$ cat config.mk
export PLATFORM = ihp-sg13g2
export DESIGN_NAME = sipo_deframer
export DESIGN_NICKNAME = d
export VERILOG_FILES = /design/src/rtl/sipo_deframer.sv
export SDC_FILE = /design/constraint.sdc
export NUM_CORES = 1
export LEC_CHECK = 0
export BUFFER_PORTS_ARGS = -buffer_cell sg13g2_buf_1
export CORE_AREA = 25 25 88 91
export CTS_BUF_LIST = sg13g2_buf_2
export DETAILED_ROUTE_END_ITERATION = 10
export DIE_AREA = 0 0 113 116
export PLACE_DENSITY = 0.59
export REMOVE_ABC_BUFFERS = 1
export SLEW_MARGIN = 20
export SYNTH_ARGS = -nofsm -noshare
export SYNTH_HDL_FRONTEND = slang
export SYNTH_SLANG_ARGS = --single-unit
$ cat constraint.sdc
create_clock -name clk -period 1.31 [get_ports clk]
set_input_delay 0.262 -clock clk [delete_from_list [all_inputs] [get_ports clk]]
set_output_delay 0.262 -clock clk [all_outputs]
set_load 0.01 [all_outputs]
$ cat src/rtl/sipo_deframer.sv
// sipo_deframer: assembles LSB-first serial bits into WIDTH-bit words and
// presents them through a one-word holding register with a sticky overrun flag.
module sipo_deframer #(
  parameter  int WIDTH = 8,
  localparam int CNT_W = $clog2(WIDTH)
) (
  input  logic             clk,
  input  logic             clear,
  input  logic             bit_valid,
  input  logic             s_in,
  input  logic             flush,
  input  logic             word_ready,
  input  logic             clr_ovr,
  output logic [WIDTH-1:0] word_out,
  output logic             word_valid,
  output logic             overrun,
  output logic [CNT_W-1:0] bit_count
);

  localparam logic [CNT_W-1:0] LAST = CNT_W'(WIDTH - 1);

  logic [WIDTH-1:0] shift_reg;
  logic [WIDTH-1:0] shifted;
  logic             capture;
  logic             complete;
  logic             drain;
  logic             accept;
  logic             drop;

  // Handshake: a word transfers on a rising edge where word_valid and
  // word_ready are both high; word_out is held stable until that edge.
  assign shifted  = {s_in, shift_reg[WIDTH-1:1]};
  assign capture  = bit_valid & ~flush;
  assign complete = capture & (bit_count == LAST);
  assign drain    = word_valid & word_ready;
  assign accept   = complete & (~word_valid | drain);
  assign drop     = complete & word_valid & ~word_ready;

  always_ff @(posedge clk or negedge clear) begin
    if (!clear) begin
      shift_reg <= '0;
      bit_count <= '0;
    end else if (flush) begin
      shift_reg <= '0;
      bit_count <= '0;
    end else if (bit_valid) begin
      shift_reg <= shifted;
      bit_count <= complete ? '0 : bit_count + CNT_W'(1);
    end
  end

  // Completion into a free (or simultaneously draining) slot wins over drain.
  always_ff @(posedge clk or negedge clear) begin
    if (!clear) begin
      word_out   <= '0;
      word_valid <= 1'b0;
    end else if (accept) begin
      word_out   <= shifted;
      word_valid <= 1'b1;
    end else if (drain) begin
      word_valid <= 1'b0;
    end
  end

  // Set-dominant: a drop in the same cycle as clr_ovr leaves overrun set.
  always_ff @(posedge clk or negedge clear) begin
    if (!clear) begin
      overrun <= 1'b0;
    end else if (drop) begin
      overrun <= 1'b1;
    end else if (clr_ovr) begin
      overrun <= 1'b0;
    end
  end

endmodule

==> results of run 1 <==
power groups by stage:
stage                     clock [mW]  combinational [mW]  sequential (mW)
after detailed placement           0              0.0413            0.851
after global placement             0              0.0407            0.851
after CTS                      0.201              0.0416            0.837
after global routing           0.222              0.0452            0.837
final                          0.193              0.0405            0.838
after floorplan                    0              0.0130            0.852
stage by stage:
step / worst slack [ps] / total power, mW / instance area (um2)
floorplan: 200 / 0.865 / 1470
global placement: 175 / 0.892 / 1660
detailed placement: 132 / 0.893 / 1660
CTS: 237 / 1.08 / 1700
global route: 156 / 1.10 / 1700
finish: 237 / 1.07 / 1700
kinds of logic (layout without fill, tap and decap cells):
family          Yosys count  in the layout  synth area share [%]
xor+xnor                  3              3                  2.94
simple gates             25             25                  14.9
mux                       8              8                  9.79
buf+inv                   3             32                  1.35
compound gates            8              8                  4.90
flops                    20             20                  66.1
per-layer routing:
layer   routed length, um  GRT usage [%]  up-vias
Metal3               1010           4.00        6
Metal1                  -              -      297
Metal4                 18              0        0
Metal5                  0              0        -
Metal2               1470           7.88      237
cell usage in the layout (no fill, tap or decap), types with 2 or more instances in the layout:
master / n
mux2_1: 8
a21oi_1: 7
nand2b_1: 9
nor2_1: 3
xnor2_1: 2
buf_2: 6
nand2_1: 9
buf_1: 25
dfrbpq_1: 20
worst max-delay path, stage by stage (launching register included):
cell      delay [ps]
dfrbpq_1         240
nand3_1          180
nor4_2           160
buf_1            190
mux2_1           190
how the worst max path moves through the flow:
stage | to | depth (start not counted) | slack (ps)
final | word_out[5]$_DFFE_PN0P_ | 4 | 240
after global routing | word_out[3]$_DFFE_PN0P_ | 4 | 160
after CTS | word_out[5]$_DFFE_PN0P_ | 4 | 240
after detailed placement | word_out[7]$_DFFE_PN0P_ | 5 | 130
after global placement | word_out[7]$_DFFE_PN0P_ | 5 | 180
after floorplan | word_out[0]$_DFFE_PN0P_ | 3 | 200
final cells by class:
cell class | instances | share of cell area, %
flip-flops and latches | 20 | 57.5
repair buffers | 26 | 11.2
inverters | 1 | 0.319
multi-input cells | 44 | 28.3
clock buffers | 5 | 2.66
==> reports/summary.txt, run 1 <==
Die Y-Extent: 116 um
Total Wirelength: 2500 um
Die area: 13100 um2
TritonCTS clock tree: done
Vias/cell: 5.63
Final Max Slew Viols: 0
Synth Flop Type: dfrbpq_1
Count leader, synth: dfrbpq_1
Crit. Startpoint: bit_count[0]$_DFFE_PN0P_
Crit end category: flip-flop
Mapped Area: 1480 um2
Reg area: 980 um2
Multi-input gate area: 483 um2
Num ports: 20
RSZ-0062 raised after global routing: no
Final Wtd Congestion: 0.474
Distinct cell type count after synthesis: 15
Synth cell count leaders: dfrbpq_1, nand2_1, nand2b_1
Top post-synthesis cells by area: dfrbpq_1, mux2_1, nand2b_1, nand2_1, a21oi_1
Gate power share: 3.8%
CTS Buf Count: 5
Post-layout util: 42.5%
Pwr dens: 629 nW/um2
DRC viols: 0
Fin cells: 96
P&R area growth vs syn: 14.9%
R2r worst-path depth: 4
DPL Wire Length: 2010 um
Die width: 113 um
Critical path required time: 1390 ps
Skew final: 3.54 ps
Outcome: finished, final reports clean
RR Startpoint: bit_count[0]$_DFFE_PN0P_
Initial antenna violation count: 0
Avg Inst Size Synth: 22.1 um2
Share of post-route cells with drive strength above 1: 7.29%
Core Area: 4010 um2
DR pass1 iterations: 4
CP Max Fanout: 5
Post-DR wirelength/cell: 26.0 um
CTS clk-pin slew, worst paths: 50 ps
Crit path DAT: 1150 ps
Vias in the first global route: 559
Max-cap viol count: 0
Cts repair resizes: 0
Cell count after synthesis: 67
Postcts setup bufs: 0
Top cell type's share of synthesized area: 66.1%
Relative slew slack: 91.9%
RR Endpoint: word_out[5]$_DFFE_PN0P_
Hold path endpoint: shift_reg[7]$_DFFE_PN0P_
CTS Buffer Depth: 2
Setup CP Type: reg -> reg
Sequential share of the synthesized area: 66.1%
Clk root buf: buf_2
Buffers on Ports: 19
Final clock period utilization by the worst path: 81.9%
Slew @ Worst Pin: 203 ps
R2R Setup Slk: 240 ps
Min-delay src: s_in
Max reg flops: 8
Yosys reg bits: 20
FILL cells: 246
Net Sw Power: 147 uW
Fin nets: 105
Hold Slack: 259 ps
Min Tclk post-route: 1070 ps
Initial DRC Count: 37
Int Power: 925 uW
Starting Density: 37.0%
Antenna Cells: 0
Row count: 17
Leak: 151 nW
First-pass GRT wire length: 3930 um
Hold Path Class: in -> reg
Final setup violation count: 0
Area leader, netlist: dfrbpq_1
Vias: 540
Max-fanout violation count: 0
Max VDD drop: 5.43 mV
Hold path depth: 3
Tapcells: 0
Clock Power Share: 18.1%
Final hold vios: 0
F_max: 0.932 GHz
Placed cells: 91
Worst setup SP type: flip-flop
Hold-fix buffers, CTS: 0
Sink Count: 20
Total gr overflow: 0
Largest net degree at the start of global routing: 9
Yosys warning total: 1
H-tree levels: 2
Setup TNS: 0 ps
Skew-Pair Late Insertion Delay: 190 ps
Remaining antenna violation count after routing: 0
Register share of total power: 78.2%
GRT Overall Usage: 2.87%
Sw frac: 13.7%
Note: power is estimated with default switching activity, not from simulation.
==> inputs of run 2 (changes only) <==
clock period = 1.06 ns   (was 1.31 ns; I/O delays follow)
==> run 2 against run 1 <==
  * Critical path depth did not move
  * Maximum frequency rose by 15%
  * Sequential share of layout area fell by 0.96 points
  * Non-clock buffer count rose by 2
  * Die area did not move
  * Largest power group unchanged
==> reports/summary.txt, run 2 (synthesis results as in run 1) <==
R2r worst-path depth: 4 (unchanged)
Vias in the first global route: 562 (was 559)
Sink Count: 20 (unchanged)
Critical path required time: 1130 ps (was 1390 ps)
Fin cells: 98 (was 96)
Net Sw Power: 183 uW (was 147 uW)
Setup CP Type: reg -> reg (unchanged)
GRT Overall Usage: 2.87% (unchanged)
Initial DRC Count: 39 (was 37)
First-pass GRT wire length: 3870 um (was 3930 um)
Buffers on Ports: 19 (unchanged)
RR Startpoint: bit_count[0]$_DFFE_PN0P_ (unchanged)
Slew @ Worst Pin: 215 ps (was 203 ps)
RR Endpoint: word_out[1]$_DFFE_PN0P_ (was word_out[5]$_DFFE_PN0P_)
Min-delay src: clr_ovr (was s_in)
Max reg flops: 8 (unchanged)
CTS clk-pin slew, worst paths: 60 ps (was 50 ps)
Max-fanout violation count: 0 (unchanged)
Placed cells: 93 (was 91)
Vias/cell: 5.45 (was 5.63)
Hold-fix buffers, CTS: 0 (unchanged)
Tapcells: 0 (unchanged)
Pwr dens: 766 nW/um2 (was 629 nW/um2)
R2R Setup Slk: 130 ps (was 240 ps)
Die area: 13100 um2 (unchanged)
Min Tclk post-route: 933 ps (was 1070 ps)
Die Y-Extent: 116 um (unchanged)
Hold path endpoint: overrun$_DFFE_PN0P_ (was shift_reg[7]$_DFFE_PN0P_)
Total power: 1.33 mW (was 1.07 mW)
DPL Wire Length: 1980 um (was 2010 um)
Clock Power Share: 18.1% (about the same)
Crit. Startpoint: bit_count[0]$_DFFE_PN0P_ (unchanged)
Max-cap viol count: 0 (unchanged)
CTS Buf Count: 5 (unchanged)
Final Max Slew Viols: 0 (unchanged)
Post-layout util: 43.2% (was 42.5%)
Fin nets: 107 (was 105)
DRC viols: 0 (unchanged)
Worst setup SP type: flip-flop (unchanged)
Total Wirelength: 2440 um (was 2500 um)
Final clock period utilization by the worst path: 88.0% (was 81.9%)
Top routing layer in use: Metal4 (unchanged)
H-tree levels: 2 (unchanged)
Area post-placement: 1690 um2 (was 1660 um2)
Post-DR wirelength/cell: 24.9 um (was 26.0 um)
Max VDD drop: 4.74 mV (was 5.43 mV)
Total gr overflow: 0 (unchanged)
Remaining antenna violation count after routing: 0 (unchanged)
Hold path depth: 3 (unchanged)
Register share of total power: 78.1% (was 78.2%)
Final Wtd Congestion: 0.475 (was 0.474)
RSZ-0062 raised after global routing: no (unchanged)
Row count: 17 (unchanged)
Gate power share: 3.8% (about the same)
Crit path DAT: 1010 ps (was 1150 ps)
Final setup violation count: 0 (unchanged)
Share of post-route cells with drive strength above 1: 7.14% (was 7.29%)
Leak: 148 nW (was 151 nW)
Hold Path Class: in -> reg (unchanged)
CP Max Fanout: 8 (was 5)
Most common cell after layout, fill and taps aside: buf_1 (unchanged)
Final hold vios: 0 (unchanged)
Routed Metal2 length: 1460 um (was 1470 um)
Commonest non-fill, non-tap cells in the layout: buf_1, dfrbpq_1, nand2_1, nand2b_1, mux2_1 (unchanged)
P&R area growth vs syn: 16.9% (was 14.9%)
Postcts setup bufs: 0 (unchanged)
Finished layout cell area: 1730 um2 (was 1700 um2)
Routed length on Metal4: 13 um (was 18 um)
Sw frac: 13.8% (was 13.7%)
TritonCTS clock tree: done (unchanged)
Num ports: 20 (unchanged)
Int Power: 1.14 mW (was 925 uW)
Relative slew slack: 91.4% (was 91.9%)
Clk root buf: buf_2 (unchanged)
Largest net degree at the start of global routing: 9 (unchanged)
Metal3 routed WL: 973 um (was 1010 um)
Initial antenna violation count: 0 (unchanged)
Skew-Pair Late Insertion Delay: 190 ps (about the same)
Outcome: finished, final reports clean (unchanged)
CTS Buffer Depth: 2 (unchanged)
Setup TNS: 0 ps (unchanged)
Cts repair resizes: 0 (unchanged)
Die width: 113 um (unchanged)
Core Area: 4010 um2 (unchanged)
DR pass1 iterations: 4 (unchanged)
Skew final: 3.04 ps (was 3.54 ps)
Starting Density: 37.0% (unchanged)
F_max: 1.07 GHz (was 0.932 GHz)
Antenna Cells: 0 (unchanged)
Vias: 534 (was 540)
Crit end category: flip-flop (unchanged)
run 2: changes by cell type in the layout (fill, tap and decap cells not counted):
cell   previous run  this run
buf_2             6         5
buf_1            25        27
buf_8             0         1
run 2: through the flow:
step                worst slack (ps)  hold WS [ps]
finish                           127           202
global route                    61.3           184
CTS                              112           194
detailed placement              57.7           280
global placement                75.1           277
floorplan                      -28.7           265
run 2: per-layer routing:
metal | vias to the layer above | global-route usage (%)
Metal4 | 0 | 0
Metal3 | 4 | 4.17
Metal5 | - | 0
Metal2 | 230 | 7.67
Metal1 | 300 | -
run 2: critical path: stages, from the launching register on:
cell	delay (ps)
dfrbpq_1	240
nand3_1	130
nor4_2	170
buf_8	130
mux2_1	150
run 2: power by group through the flow:
stage	clock network [mW]	registers (mW)	logic [mW]
5_1_grt	0.279	1.03	0.0572
4_1_cts	0.251	1.04	0.0522
3_5_place_dp	0	1.05	0.0520
2_1_floorplan	0	1.05	0.0160
3_3_place_gp	0	1.05	0.0510
6_report	0.241	1.04	0.0506
run 2: cell type report:
| class | count | area, um2 |
|---|---|---|
| Clock buffer | 5 | 45.4 |
| Fill cell | 246 | 2280 |
| Inverter | 1 | 5.44 |
| Multi-Input combinational cell | 44 | 483 |
| Sequential cell | 20 | 980 |
| Timing Repair Buffer | 28 | 220 |
run 2: worst max path at each step:
stage	slack, ps	endpoint
floorplan	-30	word_out[0]$_DFFE_PN0P_
global placement	80	word_out[7]$_DFFE_PN0P_
detailed placement	60	word_out[1]$_DFFE_PN0P_
CTS	110	word_out[1]$_DFFE_PN0P_
global route	60	word_out[0]$_DFFE_PN0P_
finish	130	word_out[1]$_DFFE_PN0P_
==> inputs of run 3 (changes only) <==
CORE_AREA = 18 18 81 84   (was 25 25 88 91)
DIE_AREA = 0 0 99 102   (was 0 0 113 116)
==> run 3 against run 2 <==
  * Die area shrank 23%
  * Routed wire length shrank 4.6%
  * Final area grew 0.21%
  * Core utilization grew 0.090 points
  * Clock power grew 2%
  * Worst hold slack lost 1.6 ps
  * Sequential share of layout area shrank 0.12 points
  * Flip-flop and latch count is the same
  * First-iteration DRC count shrank 10%
  * Clock skew grew 2.5 ps
  * Largest cell class unchanged
==> reports/summary.txt, run 3 (synthesis results as in run 1) <==
Outcome: finished, final reports clean (unchanged)
Net Sw Power: 188 uW (was 183 uW)
Initial antenna violation count: 0 (unchanged)
Int Power: 1.15 mW (was 1.14 mW)
Max VDD drop: 3.51 mV (was 4.74 mV)
Hold path endpoint: overrun$_DFFE_PN0P_ (unchanged)
P&R area growth vs syn: 17.1% (was 16.9%)
Vias: 530 (was 534)
R2R Setup Slk: 110 ps (was 130 ps)
CTS Buf Count: 5 (unchanged)
Row count: 17 (unchanged)
Total power: 1.33 mW (about the same)
Gate power share: 4.1% (was 3.8%)
Total gr overflow: 0 (unchanged)
Final hold vios: 0 (unchanged)
Hold path depth: 3 (unchanged)
DP Worst Slack: 9.72 ps (was 57.7 ps)
Buffers on Ports: 19 (unchanged)
CTS Buffer Depth: 2 (unchanged)
First-pass GRT wire length: 3740 um (was 3870 um)
Sink Count: 20 (unchanged)
Initial DRC Count: 35 (was 39)
Slew @ Worst Pin: 240 ps (was 215 ps)
Cts repair resizes: 0 (unchanged)
GRT Overall Usage: 3.57% (was 2.87%)
Fin nets: 107 (unchanged)
Leak: 148 nW (about the same)
Vias/cell: 5.41 (was 5.45)
FILL cells: 243 (was 246)
Setup CP Type: reg -> reg (unchanged)
Core Area: 4010 um2 (unchanged)
Die Y-Extent: 102 um (was 116 um)
Hold Path Class: in -> reg (unchanged)
R2r worst-path depth: 4 (unchanged)
DPL Wire Length: 1850 um (was 1980 um)
Skew-Pair Late Insertion Delay: 190 ps (about the same)
Relative slew slack: 90.4% (was 91.4%)
Register share of total power: 77.6% (was 78.1%)
TritonCTS clock tree: done (unchanged)
CP Max Fanout: 4 (was 8)
Num ports: 20 (unchanged)
Tapcells: 0 (unchanged)
RR Endpoint: word_out[7]$_DFFE_PN0P_ (was word_out[1]$_DFFE_PN0P_)
Final Max Slew Viols: 0 (unchanged)
Final clock period utilization by the worst path: 89.9% (was 88.0%)
Post-DR wirelength/cell: 23.8 um (was 24.9 um)
Max reg flops: 8 (unchanged)
Critical path required time: 1140 ps (was 1130 ps)
Worst setup SP type: flip-flop (unchanged)
Most common cell after layout, fill and taps aside: buf_1 (unchanged)
Finished layout cell area: 1740 um2 (was 1730 um2)
Area post-placement: 1690 um2 (about the same)
Die area: 10100 um2 (was 13100 um2)
DR pass1 iterations: 4 (unchanged)
Setup TNS: 0 ps (unchanged)
F_max: 1.05 GHz (was 1.07 GHz)
Vias in the first global route: 576 (was 562)
Final setup violation count: 0 (unchanged)
Sw frac: 14.1% (was 13.8%)
Clock Power Share: 18.4% (was 18.1%)
DRC viols: 0 (unchanged)
RSZ-0062 raised after global routing: no (unchanged)
RR Startpoint: bit_count[0]$_DFFE_PN0P_ (unchanged)
Die width: 99 um (was 113 um)
H-tree levels: 2 (unchanged)
Hold Slack: 200 ps (was 202 ps)
Max-cap viol count: 0 (unchanged)
CTS clk-pin slew, worst paths: 60 ps (about the same)
Antenna Cells: 0 (unchanged)
Skew final: 5.53 ps (was 3.04 ps)
Remaining antenna violation count after routing: 0 (unchanged)
Final Wtd Congestion: 0.470 (was 0.475)
Max-fanout violation count: 0 (unchanged)
Total Wirelength: 2330 um (was 2440 um)
Postcts setup bufs: 0 (unchanged)
Pwr dens: 768 nW/um2 (was 766 nW/um2)
Crit path DAT: 1030 ps (was 1010 ps)
Largest net degree at the start of global routing: 9 (unchanged)
Starting Density: 37.0% (unchanged)
Fin worst setup slack: 107 ps (was 127 ps)
Crit end category: flip-flop (unchanged)
Hold-fix buffers, CTS: 0 (unchanged)
Min-delay src: clr_ovr (unchanged)
Min Tclk post-route: 953 ps (was 933 ps)
Commonest non-fill, non-tap cells in the layout: buf_1, dfrbpq_1, nand2_1, nand2b_1, mux2_1 (unchanged)
Share of post-route cells with drive strength above 1: 9.18% (was 7.14%)
Clk root buf: buf_2 (unchanged)
run 3: cell types whose count changed in the layout (fill, tap and decap cells not counted):
cell / delta
buf_2: +2
buf_1: -2
run 3: worst max path at each step:
stage | slack [ps] | endpoint | start | depth (start not counted)
finish | 110 | word_out[7]$_DFFE_PN0P_ | bit_count[0]$_DFFE_PN0P_ | 4
CTS | 80 | word_out[7]$_DFFE_PN0P_ | bit_count[0]$_DFFE_PN0P_ | 4
floorplan | -30 | word_out[0]$_DFFE_PN0P_ | bit_count[0]$_DFFE_PN0P_ | 3
global placement | 50 | word_out[4]$_DFFE_PN0P_ | bit_valid | 5
detailed placement | 10 | word_out[1]$_DFFE_PN0P_ | bit_valid | 5
global route | 20 | word_out[7]$_DFFE_PN0P_ | bit_count[0]$_DFFE_PN0P_ | 4
run 3: cell type report:
class / instances / area, um2 / share of cell area, %
flip-flops and latches: 20 / 980 / 56.4
multi-input cells: 44 / 483 / 27.8
repair buffers: 28 / 223 / 12.9
clock buffers: 5 / 45.4 / 2.61
inverters: 1 / 5.44 / 0.313
run 3: power groups by stage:
stage / combinational (mW) / sequential (mW) / clock (mW)
final: 0.0541 / 1.03 / 0.245
after global routing: 0.0604 / 1.03 / 0.291
after CTS: 0.0551 / 1.03 / 0.259
after detailed placement: 0.0550 / 1.05 / 0
after global placement: 0.0542 / 1.05 / 0
after floorplan: 0.0160 / 1.05 / 0
run 3: critical path: stages (launching register included):
cell      delay [ps]
dfrbpq_1         230
nand3_1          130
nor4_2           160
buf_1            150
mux2_1           180
run 3: per-stage QoR:
step | utilization (%) | cells
finish | 43.3 | 98
global route | 43.3 | 98
CTS | 43.3 | 98
detailed placement | 42.2 | 93
global placement | 42.2 | 93
floorplan | - | 65
run 3: layer usage:
metal | GRT usage [%] | up-vias | routed length (um)
Metal5 | 0 | - | 0
Metal4 | 0 | 0 | 6
Metal1 | - | 302 | -
Metal2 | 9.21 | 226 | 1370
Metal3 | 5.43 | 2 | 952
